`src/rtl/el2_exu_alu_noc_sched_if.sv`:
```
// Bundle of the requester, serial-sender, result-receiver and response
// signals shared between the scheduler and its environment.
//
// Handshakes: a transfer on a valid/ready pair happens in a cycle where both
// are high at the rising clock edge. A valid, once raised, holds its payload
// stable until that cycle. rx_valid and rsp_valid are single-cycle strobes
// with no ready.
interface el2_exu_alu_noc_sched_if #(
    parameter int NUM_REQ   = 2,
    parameter int PAYLOAD_W = 64,
    parameter int RESULT_W  = 32
);
    logic [NUM_REQ-1:0]           req_valid;
    logic [NUM_REQ*PAYLOAD_W-1:0] req_payload;
    logic [NUM_REQ-1:0]           req_ready;
    logic                         tx_valid;
    logic [PAYLOAD_W-1:0]         tx_payload;
    logic                         tx_ready;
    logic                         rx_valid;
    logic [RESULT_W-1:0]          rx_result;
    logic                         flush;
    logic                         noc_sr_flush;
    logic [NUM_REQ-1:0]           rsp_valid;
    logic [RESULT_W-1:0]          rsp_result;
    logic                         busy;
    logic                         timeout_err;

    // Environment side: requesters, sender, receiver and pipeline control.
    modport master (
        output req_valid, req_payload, tx_ready, rx_valid, rx_result, flush,
        input  req_ready, tx_valid, tx_payload, noc_sr_flush, rsp_valid,
               rsp_result, busy, timeout_err
    );

    // Scheduler side.
    modport slave (
        input  req_valid, req_payload, tx_ready, rx_valid, rx_result, flush,
        output req_ready, tx_valid, tx_payload, noc_sr_flush, rsp_valid,
               rsp_result, busy, timeout_err
    );
endinterface

```
`src/rtl/el2_exu_alu_noc_sched.sv`:
```
// Shares the single NoC path to the remote ALU between NUM_REQ requesters.
// Round-robin arbitration, one transaction in flight, result routed back to
// the owner, link abort on pipeline flush or response timeout.
module el2_exu_alu_noc_sched #(
    parameter int NUM_REQ        = 2,
    parameter int PAYLOAD_W      = 64,
    parameter int RESULT_W       = 32,
    parameter int TIMEOUT_CYCLES = 255
) (
    input  logic                     clk_noc,
    input  logic                     rst_l,
    el2_exu_alu_noc_sched_if.slave   bus,
    output logic [1:0]               state_dbg
);
    localparam int PTR_W   = (NUM_REQ > 1) ? $clog2(NUM_REQ) : 1;
    localparam int TIMER_W = $clog2(TIMEOUT_CYCLES + 1);

    typedef enum logic [1:0] {
        IDLE  = 2'd0,
        SEND  = 2'd1,
        WAIT  = 2'd2,
        ABORT = 2'd3
    } state_t;

    state_t               state, next_state;
    logic [PTR_W-1:0]     ptr;
    logic [PTR_W-1:0]     owner;
    logic [TIMER_W-1:0]   timer;
    logic [PAYLOAD_W-1:0] tx_payload_q;
    logic [NUM_REQ-1:0]   rsp_valid_q;
    logic [RESULT_W-1:0]  rsp_result_q;
    logic                 timeout_err_q;

    logic                 found;
    logic [PTR_W-1:0]     winner;
    logic [PTR_W-1:0]     cand;
    logic                 grant;
    logic                 rsp_fire;
    logic                 timeout_fire;

    // Round-robin pick: first pending requester scanning upward from ptr+1.
    always_comb begin
        found  = 1'b0;
        winner = '0;
        cand   = '0;
        for (int off = 1; off <= NUM_REQ; off++) begin
            cand = PTR_W'((int'(ptr) + off) % NUM_REQ);
            if (!found && bus.req_valid[cand]) begin
                found  = 1'b1;
                winner = cand;
            end
        end
    end

    // Accept only from IDLE, never during reset or a pipeline flush.
    assign grant = (state == IDLE) && rst_l && !bus.flush && found;

    // Next state; flush in SEND/WAIT overrides tx_ready, rx_valid and timeout.
    always_comb begin
        next_state   = state;
        rsp_fire     = 1'b0;
        timeout_fire = 1'b0;
        case (state)
            IDLE: begin
                if (grant) next_state = SEND;
            end
            SEND: begin
                if (bus.flush)         next_state = ABORT;
                else if (bus.tx_ready) next_state = WAIT;
            end
            WAIT: begin
                if (bus.flush) begin
                    next_state = ABORT;
                end else if (bus.rx_valid) begin
                    next_state = IDLE;
                    rsp_fire   = 1'b1;
                end else if (timer == TIMER_W'(TIMEOUT_CYCLES - 1)) begin
                    next_state   = ABORT;
                    timeout_fire = 1'b1;
                end
            end
            ABORT: begin
                next_state = IDLE;
            end
            default: next_state = IDLE;
        endcase
    end

    // State register plus the datapath registers it controls.
    always_ff @(posedge clk_noc) begin
        if (!rst_l) begin
            state         <= IDLE;
            ptr           <= PTR_W'(NUM_REQ - 1);
            owner         <= '0;
            timer         <= '0;
            tx_payload_q  <= '0;
            rsp_valid_q   <= '0;
            rsp_result_q  <= '0;
            timeout_err_q <= 1'b0;
        end else begin
            state <= next_state;
            if (grant) begin
                tx_payload_q <= bus.req_payload[int'(winner)*PAYLOAD_W +: PAYLOAD_W];
                owner        <= winner;
                ptr          <= winner;
            end
            // Timer restarts on WAIT entry and saturates instead of wrapping.
            if (state == SEND && next_state == WAIT) begin
                timer <= '0;
            end else if (state == WAIT && timer != {TIMER_W{1'b1}}) begin
                timer <= timer + 1'b1;
            end
            rsp_valid_q <= rsp_fire ? (NUM_REQ'(1) << owner) : '0;
            if (rsp_fire) rsp_result_q <= bus.rx_result;
            timeout_err_q <= timeout_fire;
        end
    end

    assign bus.req_ready    = grant ? (NUM_REQ'(1) << winner) : '0;
    assign bus.tx_valid     = (state == SEND);
    assign bus.tx_payload   = tx_payload_q;
    assign bus.noc_sr_flush = (state == ABORT);
    assign bus.rsp_valid    = rsp_valid_q;
    assign bus.rsp_result   = rsp_result_q;
    assign bus.busy         = (state != IDLE);
    assign bus.timeout_err  = timeout_err_q;
    assign state_dbg        = state;
endmodule
```
`src/flat_wrapper.sv`:
```
// flat-port wrapper written by rule: the top's interface ports become plain ports
module el2_exu_alu_noc_sched_flat 
#(
    parameter int NUM_REQ        = 2,
    parameter int PAYLOAD_W      = 64,
    parameter int RESULT_W       = 32,
    parameter int TIMEOUT_CYCLES = 255
)
  (clk_noc, rst_l, state_dbg, bus_req_valid, bus_req_payload, bus_tx_ready, bus_rx_valid, bus_rx_result, bus_flush, bus_req_ready, bus_tx_valid, bus_tx_payload, bus_noc_sr_flush, bus_rsp_valid, bus_rsp_result, bus_busy, bus_timeout_err);
  el2_exu_alu_noc_sched_if #(.NUM_REQ(NUM_REQ), .PAYLOAD_W(PAYLOAD_W), .RESULT_W(RESULT_W)) bus_i ();
  input  logic clk_noc;
  input  logic rst_l;
  output logic [1:0] state_dbg;
  input wire logic [$bits(bus_i.req_valid)-1:0] bus_req_valid;
  input wire logic [$bits(bus_i.req_payload)-1:0] bus_req_payload;
  input wire logic [$bits(bus_i.tx_ready)-1:0] bus_tx_ready;
  input wire logic [$bits(bus_i.rx_valid)-1:0] bus_rx_valid;
  input wire logic [$bits(bus_i.rx_result)-1:0] bus_rx_result;
  input wire logic [$bits(bus_i.flush)-1:0] bus_flush;
  output wire logic [$bits(bus_i.req_ready)-1:0] bus_req_ready;
  output wire logic [$bits(bus_i.tx_valid)-1:0] bus_tx_valid;
  output wire logic [$bits(bus_i.tx_payload)-1:0] bus_tx_payload;
  output wire logic [$bits(bus_i.noc_sr_flush)-1:0] bus_noc_sr_flush;
  output wire logic [$bits(bus_i.rsp_valid)-1:0] bus_rsp_valid;
  output wire logic [$bits(bus_i.rsp_result)-1:0] bus_rsp_result;
  output wire logic [$bits(bus_i.busy)-1:0] bus_busy;
  output wire logic [$bits(bus_i.timeout_err)-1:0] bus_timeout_err;
  assign bus_i.req_valid = bus_req_valid;
  assign bus_i.req_payload = bus_req_payload;
  assign bus_i.tx_ready = bus_tx_ready;
  assign bus_i.rx_valid = bus_rx_valid;
  assign bus_i.rx_result = bus_rx_result;
  assign bus_i.flush = bus_flush;
  assign bus_req_ready = bus_i.req_ready;
  assign bus_tx_valid = bus_i.tx_valid;
  assign bus_tx_payload = bus_i.tx_payload;
  assign bus_noc_sr_flush = bus_i.noc_sr_flush;
  assign bus_rsp_valid = bus_i.rsp_valid;
  assign bus_rsp_result = bus_i.rsp_result;
  assign bus_busy = bus_i.busy;
  assign bus_timeout_err = bus_i.timeout_err;
  el2_exu_alu_noc_sched #(.NUM_REQ(NUM_REQ), .PAYLOAD_W(PAYLOAD_W), .RESULT_W(RESULT_W), .TIMEOUT_CYCLES(TIMEOUT_CYCLES)) u_core (.clk_noc(clk_noc), .rst_l(rst_l), .bus(bus_i), .state_dbg(state_dbg));
endmodule
```
`config.mk`:
```
export PLATFORM = asap7
export DESIGN_NAME = el2_exu_alu_noc_sched_flat
export DESIGN_NICKNAME = d
export VERILOG_FILES = /design/src/rtl/el2_exu_alu_noc_sched_if.sv /design/src/rtl/el2_exu_alu_noc_sched.sv /design/src/flat_wrapper.sv
export SDC_FILE = /design/constraint.sdc
export NUM_CORES = 1
export LEC_CHECK = 0
export ABC_AREA = 1
export BUFFER_PORTS_ARGS = -buffer_cell BUFx2_ASAP7_75t_R
export CORE_MARGIN = 1.2
export CORE_UTILIZATION = 44
export CORNER = BC
export DETAILED_ROUTE_END_ITERATION = 6
export GPL_TIMING_DRIVEN = 0
export PLACE_DENSITY_LB_ADDON = 0.3
export SETUP_SLACK_MARGIN = 20.0
export SYNTH_ARGS = -nofsm -noshare
export SYNTH_HDL_FRONTEND = slang
export SYNTH_SLANG_ARGS = --single-unit
```
`constraint.sdc`:
```
# times in ps, capacitances in fF
create_clock -name clk_noc -period 180 [get_ports clk_noc]
set_input_delay 9 -clock clk_noc [delete_from_list [all_inputs] [get_ports clk_noc]]
set_output_delay 9 -clock clk_noc [all_outputs]
set_load 2 [all_outputs]
```
* After elaboration in Yosys (flattened, before gate mapping)
Index checks and enable logic that the tools add are counted.
** Cells by class
- Add/sub/neg operators :: 3
- Order comparisons :: 2
- Eq/ne operators :: 6
- Shift operators :: 3
- Multiplexer cells :: 20
- Bitwise gates (word level) :: 2
- Reduce and logical (&&, ||, !) cells :: 13
** Operator list (count)
- $shiftx 128x8->64 :: 1
- $mux 2 :: 7
- $mux 1 :: 12
- $add 8x1->8 const B :: 1
- $eq 8x8->1 const B :: 1
- $ne 8x8->1 const B :: 1
- $pmux 2 s4 :: 1
- $eq 2x2->1 const B :: 3
- $logic_and 1x1->1 :: 6
- $lt 1x2->1 const B :: 2
- $reduce_or 4->1 :: 1
- $shl 1x1->2 const A :: 2
- $add 1x1->1 const B :: 2
- $eq 2x1->1 const B :: 1
- $logic_not 1->1 :: 2
- $logic_not 2->1 :: 1
- $not 1->1 :: 2
- $reduce_and 2->1 :: 1
- $reduce_bool 2->1 :: 1
- $reduce_or 2->1 :: 1
** Word-level totals
- Register bits :: 111
- Input bits :: 167
- Output and inout bits :: 106
- Logic and storage cells :: 57

* Longest topological paths before layout
Gate-level depths: netlist (run 1).
- Depth after elaboration :: 13
- Depth in mapped cells :: 9

* Least setup slack after synthesis (run 1)
OpenSTA, ideal clock, no wires.
- Path type :: register to register
- Start point :: reg u_core.state[0] (netlist: u_core.state_dbg[0])
- End point :: reg u_core.rsp_result_q[20] (netlist: u_core.bus.rsp_result[20])
- Library setup time :: 15.1 ps
- Arrival time :: 171.3 ps
- Required time :: 164.9 ps
- Setup slack :: -6.4 ps
- Cell stages (with the launch flop) :: 7
- Period minus slack after synthesis :: 186.4 ps
- Cell sequence :: DFFHQNx1 INVx2 NOR2x1 NAND2x1 BUFx3 OA21x2 OA21x2
** On the way
- Word-level cells in the longest chain between the ends :: 2
** Ends and longest elaborated chain
- from (decl) :: line el2_exu_alu_noc_sched.sv:25 : state_t state, next_state;
- from (signal assigned) :: line el2_exu_alu_noc_sched.sv:101 : state <= next_state;
- $eq 2x2->1 :: line el2_exu_alu_noc_sched.sv:63 : case (state)
- $mux 1 :: line el2_exu_alu_noc_sched.sv:63
- to (signal assigned) :: line el2_exu_alu_noc_sched.sv:114 : if (rsp_fire) rsp_result_q <= bus.rx_result;
- to (decl) :: line el2_exu_alu_noc_sched.sv:31 : logic [RESULT_W-1:0] rsp_result_q;
Every way passes these cells.
A chain may end at the register's enable or synchronous reset.

* Worst setup path in the final report (run 1)
- Start point :: reg u_core.state[1] (netlist: u_core.state_dbg[1])
- End point :: out bus_req_ready[0]
** On the way
- Word-level cells in the longest chain between the ends :: 5
** Ends and longest elaborated chain
- $logic_not 2->1 :: line el2_exu_alu_noc_sched.sv:56 : assign grant = (state == IDLE) && rst_l && !bus.flush && found;
- $logic_and 1x1->1 (3 in series) :: line el2_exu_alu_noc_sched.sv:56
- $mux 2 :: line el2_exu_alu_noc_sched.sv:119 : assign bus.req_ready = grant ? (NUM_REQ'(1) << winner) : '0;
- to (decl) :: line flat_wrapper.sv:20 : output wire logic [$bits(bus_i.req_ready)-1:0] bus_req_ready;
Every way passes these cells.

==> results.md, run 1 <==
* Core area at 170.8 um2
* Root buffer cell: BUFx4
* Seq cells post-synth at 111
* Clk slew on worst S/H paths at 27 ps
* Clock tree from TritonCTS: built
* Cell Rows at 48
* Share of layout cells above drive strength 1 at 66.98%
* Seq pwr share at 43.3%
* Nets@finish at 1,546
* RSZ-0062 raised after global routing: yes
* Post-DP Area at 102.1 um2
* Final HPWL DP at 1.514 mm
* CP endpoint kind: output pin
* Setup slack after layout at -17.76 ps
* Avg Vias per Cell at 6.186
* Finished Cell Area at 145.4 um2
* Power share of the combinational group at 33.7%
* Worst hold slack at -5.554 ps
* CP arrival at 189 ps
* Final setup viols at 98
* Min-Delay Path Class: input port to flip-flop
* Pre-CTS setup slack at -6.176 ps
* Die Y-Extent at 15.67 um
* # DRC at 0
* Switching pwr at 0.0007325 W
* CTS Buf Count at 9
* Filler cells at 577
* Fraction of registers with async set or reset after synthesis at 0%
* Clock network fraction of design power at 23.0%
* Main flop type after synthesis: DFFHQNx1
* Lkg Pwr at 103.1 nW
* P&R area growth vs syn at 87.67%
* Worst vdd ir at 6382 uV
* Initial core utilization at 45.37%
* Mapped Cells at 596
* Drt initial violations at 125
* Pin count of the biggest net entering global routing at 21
* Slew Limit Fails at 0
* WL final at 3.181 mm
* Clock Path Buffers at 2
* Sequential share of the synthesized area at 41.78%
* CP required at 171 ps
* Most frequent cell after synthesis: INVx1
* Yosys top cell area share at 41.78%
* Worst setup path category: flip-flop to output pin
* Post-route ant nets at 0
* Detailed Routing Iterations Pass 1 at 6
* Switching Share at 31.61%
* Inserted Diodes at 0
* Routed WL per cell at 2.149 um
* Slew margin rel. at 83.47%
* Failing checks: hold timing, setup timing
* Gpl congestion at 0.5601
* Die Wd at 15.67 um
* PortBufs at 272
* Netlist cell types at 23
* Synthesized Nets at 763
* P_int at 0.001585 W
* MaxCap Viol Count at 0
* Warning count from the yosys run at 1
* Worst-path fanout max at 3
* Final Hold Fails at 9
* Die Area at 245.5 um2
* Largest area contributor in the netlist: DFFHQNx1
* First-pass GRT wire length at 3.541 mm
* Post-layout min period at 197.8 ps
* Setup Skew at 4.852 ps
* Final worst path period share at 109.9%
* # IOs at 273
* Slew of the pin with the lowest slew margin at 52.91 ps
* Worst-skew pair later-pin latency at 52 ps
* Gr usage total at 11.39%
* Startpoint Class: flip-flop
* CTS H-tree depth at 3
* Fmax at 5057 MHz
* DR vias at 9,155
* Syn Area/Cell at 0.1300 um2
* Status: finished, violations left
* Most common library cells after synthesis: INVx1, DFFHQNx1, NAND2x1
* PD cells at 15,940 nW/um2
* Total grt overflow at 0
* Dpl cells at 964
* Vias in the first global route at 7,196
* Non-Filler Instances at 1,480
* Most area-consuming cells after synthesis: DFFHQNx1, AOI22x1, AOI21x1
* Sink Count at 111
* Synthesized area at 77.48 um2
## final timing paths
path | endpoint | startpoint | depth (start not counted) | slack, ps
setup reg to reg | u_core.bus.tx_payload[46] | u_core.state_dbg[0] | 9 | -11
hold / removal | u_core.bus.tx_payload[30] | bus_req_payload[94] | 5 | -6
hold reg to reg | u_core.bus.rsp_valid[0] | u_core.owner | 1 | 35
setup / recovery | bus_req_ready[0] | u_core.state_dbg[1] | 6 | -18
## sequential cells by signal (all words and copies together) (netlist names)
signal,cells
u_core.state_dbg,2
u_core.timer,8
u_core.bus.tx_payload,64
u_core.owner,1
u_core.ptr,1
u_core.bus.rsp_valid,2
u_core.bus.timeout_err,1
u_core.bus.rsp_result,32
## power groups by stage
stage	Combinational, W	Clock (W)	Sequential (W)
2_1_floorplan	0.000285	0	0.00104
3_3_place_gp	0.000445	0	0.00104
3_5_place_dp	0.000447	0	0.00104
4_1_cts	0.000607	0.000529	0.000999
5_1_grt	0.000803	0.000554	0.00100
6_report	0.000781	0.000533	0.00100
## layout by cell type (no fill, tap or decap)
| cell | count |
|---|---|
| AOI21x1 | 69 |
| AO21x1 | 5 |
| AND2x2 | 5 |
| AOI22x1 | 64 |
| NAND2x2 | 15 |
| INVx8 | 2 |
| INVx6 | 1 |
| NOR3x1 | 1 |
| AND3x1 | 2 |
| BUFx4f | 4 |
| OA21x2 | 64 |
| BUFx2 | 729 |
| NAND2x1 | 62 |
| BUFx4 | 9 |
| OAI21x1 | 11 |
| BUFx3 | 26 |
| INVx3 | 2 |
| BUFx6f | 29 |
| DFFHQNx2 | 2 |
| BUFx12f | 23 |
| NOR2x1 | 17 |
| AND4x1 | 1 |
| AND2x4 | 2 |
| XOR2x2 | 2 |
| OR2x2 | 1 |
| NOR2x2 | 4 |
| DFFHQNx1 | 109 |
| INVx2 | 2 |
| INVx5 | 5 |
| INVx1 | 116 |
## logic make-up after synthesis
group	Yosys count	synth area share, %
compound gates	213	33.08
buf+inv	160	11.89
flops	111	41.78
simple gates	110	12.83
xor+xnor	2	0.4140
## per-layer routing
| layer | wire, um | up-vias | GRT usage, % |
|---|---|---|---|
| M1 | - | 3479 | - |
| M2 | 938 | 4642 | 23.69 |
| M3 | 1677 | 841 | 22.13 |
| M4 | 354 | 193 | 3.818 |
| M5 | 210 | 0 | 6.246 |
| M6 | 0 | 0 | 0 |
| M7 | 0 | - | 0 |
## final cells by class
type	instances	area, um2	share of cell area (%)
Inverter	121	5.468	3.760
Sequential cell	111	32.40	22.28
Clock inverter	7	0.7873	0.5415
Clock buffer	9	0.9185	0.6317
Buffer	39	6.474	4.452
Timing Repair Buffer	772	59.68	41.04
Tap cell	96	2.799	1.925
Multi-Input combinational cell	325	36.89	25.37
## worst max-delay path, stage by stage, from the launching register on
cell	delay, ps
DFFHQNx2	52
NAND2x2	16
NOR2x2	12
AND2x4	16
AND2x4	15
BUFx12f	12
BUFx6f	11
## metrics by stage
stage	setup TNS (ps)	hold slack, ps	util, %	power [W]
final	-728.8	-5.554	85.15	0.002317
after global routing	-1293	-6.973	85.15	0.002361
after CTS	-148.4	-32.02	72.97	0.002136
after detailed placement	-292.1	26.03	59.78	0.001486
after global placement	-309.0	25.90	59.78	0.001484
after floorplan	0	12.73	-	0.001322
## what timing repair did
action / CTS / global route
cloned: 13 / 4
hold endpoints to repair: 101 / 66
pin swaps: 14 / 25
setup endpoints to repair: 107 / 115
hold buffers: 204 / 247
setup buffers: 17 / 15
resized for setup: 69 / 32
(Power assumes the default switching activity.)
==> inputs of run 2 (changes only) <==
--- a/config.mk
+++ b/config.mk
@@ -12,7 +12,7 @@
 export CORNER = BC
 export DETAILED_ROUTE_END_ITERATION = 6
 export GPL_TIMING_DRIVEN = 0
-export PLACE_DENSITY_LB_ADDON = 0.3
+export PLACE_DENSITY = 0.78
 export SETUP_SLACK_MARGIN = 20.0
 export SYNTH_ARGS = -nofsm -noshare
 export SYNTH_HDL_FRONTEND = slang
==> run 2 against run 1 <==
Against the previous run:
- final cell count increased by 1.2%
- global-route usage increased by 0.59 points
- combinational power grew 5.9%
- the run ends with setup timing unresolved
- worst setup slack worse by 6.3 ps
==> results.md, run 2 (synthesis gave the netlist of run 1 again) <==
* CTS H-tree depth at 3
* Lkg Pwr at 109.2 nW
* Inserted Diodes at 0
* Setup tns final at -1502 ps
* Startpoint Class: flip-flop
* Detailed Routing Iterations Pass 1 at 4
* Crit path cell chain: NAND2x2, NOR2x2, AND2x4, AND2x4, BUFx3, BUFx6f, BUFx12f, BUFx12f, NAND2x2, AOI21x1
* Critical-path top delay cell: DFFHQNx2
* Setup Skew at 4.610 ps
* Non-Filler Instances at 1,498
* Final HPWL DP at 1.517 mm
* Switching pwr at 0.0007708 W
* Clk slew on worst S/H paths at 27 ps
* Max reg flops at 64
* Share of layout cells above drive strength 1 at 70.11%
* Die Wd at 15.67 um
* RSZ-0062 raised after global routing: yes
* Bufs and invs on worst path at 4
* Final Hold Fails at 0
* Largest delay contributor family on the critical path: simple AND/OR/NAND/NOR gates
* Max incr delay on CP at 51 ps
* PD cells at 16,640 nW/um2
* Worst hold slack at 2.562 ps
* Final worst path period share at 113.4%
* Worst-path fanout max at 5
* # IOs at 273
* CP required at 219 ps
* # DRC at 0
* Slew of the pin with the lowest slew margin at 58.10 ps
* Post-route ant nets at 0
* Vias in the first global route at 7,443
* Clock Path Buffers at 2
* Slew Limit Fails at 0
* Core area at 170.8 um2
* PortBufs at 272
* Clock network fraction of design power at 27.1%
* Power share of the combinational group at 32.9%
* Pin count of the biggest net entering global routing at 21
* Status: finished, violations left
* Die Y-Extent at 15.67 um
* Gr usage total at 11.98%
* Routed WL per cell at 2.379 um
* Nets@finish at 1,564
* Min-Delay Path Class: input port to flip-flop
* Total grt overflow at 0
* Avg Vias per Cell at 6.481
* Root buffer cell: BUFx4
* Post-layout min period at 204.1 ps
* Die Area at 245.5 um2
* P_int at 0.001739 W
* Initial core utilization at 45.37%
* First-pass GRT wire length at 3.740 mm
* Drt initial violations at 127
* Clock tree from TritonCTS: built
* Worst setup path category: flip-flop to flip-flop
* Worst vdd ir at 9603 uV
* Setup slack after layout at -24.07 ps
* Dpl cells at 964
* P&R area growth vs syn at 94.73%
* Finished Cell Area at 150.9 um2
* MaxCap Viol Count at 0
* Switching Share at 30.71%
* Failing checks: setup timing
* Gpl congestion at 0.5622
* DR vias at 9,709
* Sink Count at 111
* Most common cell after layout, fill and taps aside: BUFx2
* Multi-input gate area at 39.25 um2
* Cell Rows at 48
* WL final at 3.563 mm
* Slew margin rel. at 81.84%
* Tot Pwr at 0.002510 W
* CP arrival at 243 ps
* Sequential cell area at 32.40 um2
* Final setup viols at 111
* Seq pwr share at 40.0%
* Post-DP Area at 102.1 um2
* Filler cells at 490
* Fmax at 4900 MHz
* Commonest cells after routing, fill and taps aside: BUFx2, INVx1, DFFHQNx1
* CTS Buf Count at 9
* CP endpoint kind: flip-flop
* Worst-skew pair later-pin latency at 54 ps
==> run 2: final cells by class <==
cell class                 instances  area share [%]
timing repair buffer             788           41.06
multi-input combinational        326           26.01
sequential                       111           21.47
buffer                            39           4.329
inverter                         121           3.634
tap                               96           1.855
clock buffer                      11           1.189
clock inverter                     5          0.4059
timing repair inverter             1         0.03865
==> run 2: path summary, 6_finish.rpt <==
check	startpoint	to	slack (ps)	cells past startpoint
min reg2reg	u_core.owner	u_core.bus.rsp_valid[0]	35	1
max reg2reg	u_core.state_dbg[0]	u_core.bus.tx_payload[33]	-24	10
max	u_core.state_dbg[0]	u_core.bus.tx_payload[33]	-24	10
min	bus_flush	u_core.state_dbg[1]	3	5
==> run 2: power by group through the flow <==
stage / logic, W / registers, W / clock network, W
3_3_place_gp: 0.000446 / 0.00104 / 0
5_1_grt: 0.000846 / 0.00101 / 0.000698
4_1_cts: 0.000635 / 0.000999 / 0.000668
6_report: 0.000827 / 0.00100 / 0.000680
3_5_place_dp: 0.000448 / 0.00104 / 0
2_1_floorplan: 0.000285 / 0.00104 / 0
==> run 2: per-stage QoR <==
| stage | worst slack [ps] | utilization (%) |
|---|---|---|
| 2_1_floorplan | 3.993 | - |
| 3_3_place_gp | -4.287 | 59.78 |
| 3_5_place_dp | -5.509 | 59.78 |
| 4_1_cts | -17.34 | 75.43 |
| 5_1_grt | -27.63 | 88.35 |
| 6_report | -24.07 | 88.35 |
==> run 2: what timing repair did <==
item                                    CTS  global route
resized for setup                       104            57
setup buffers                            26            12
hold endpoints to repair                100            64
pin swaps                                20            13
hold buffers                            207           250
gates cloned                             19             4
endpoints found under the setup margin  107           115
==> run 2: worst min-delay path: cells and delay by family <==
| kind | cells | cell delay, ps |
|---|---|---|
| AOI/OAI and AO/OA | 2 | 22 |
| buffers and inverters | 3 | 36 |
==> run 2: per-layer routing <==
metal	track usage, %	wire length (um)	share of wire [%]
M6	0	2	0.056
M3	23.89	1784	50
M4	5.101	432	12
M2	24.34	1059	30
M5	5.227	273	7.7
M7	0	11	0.31
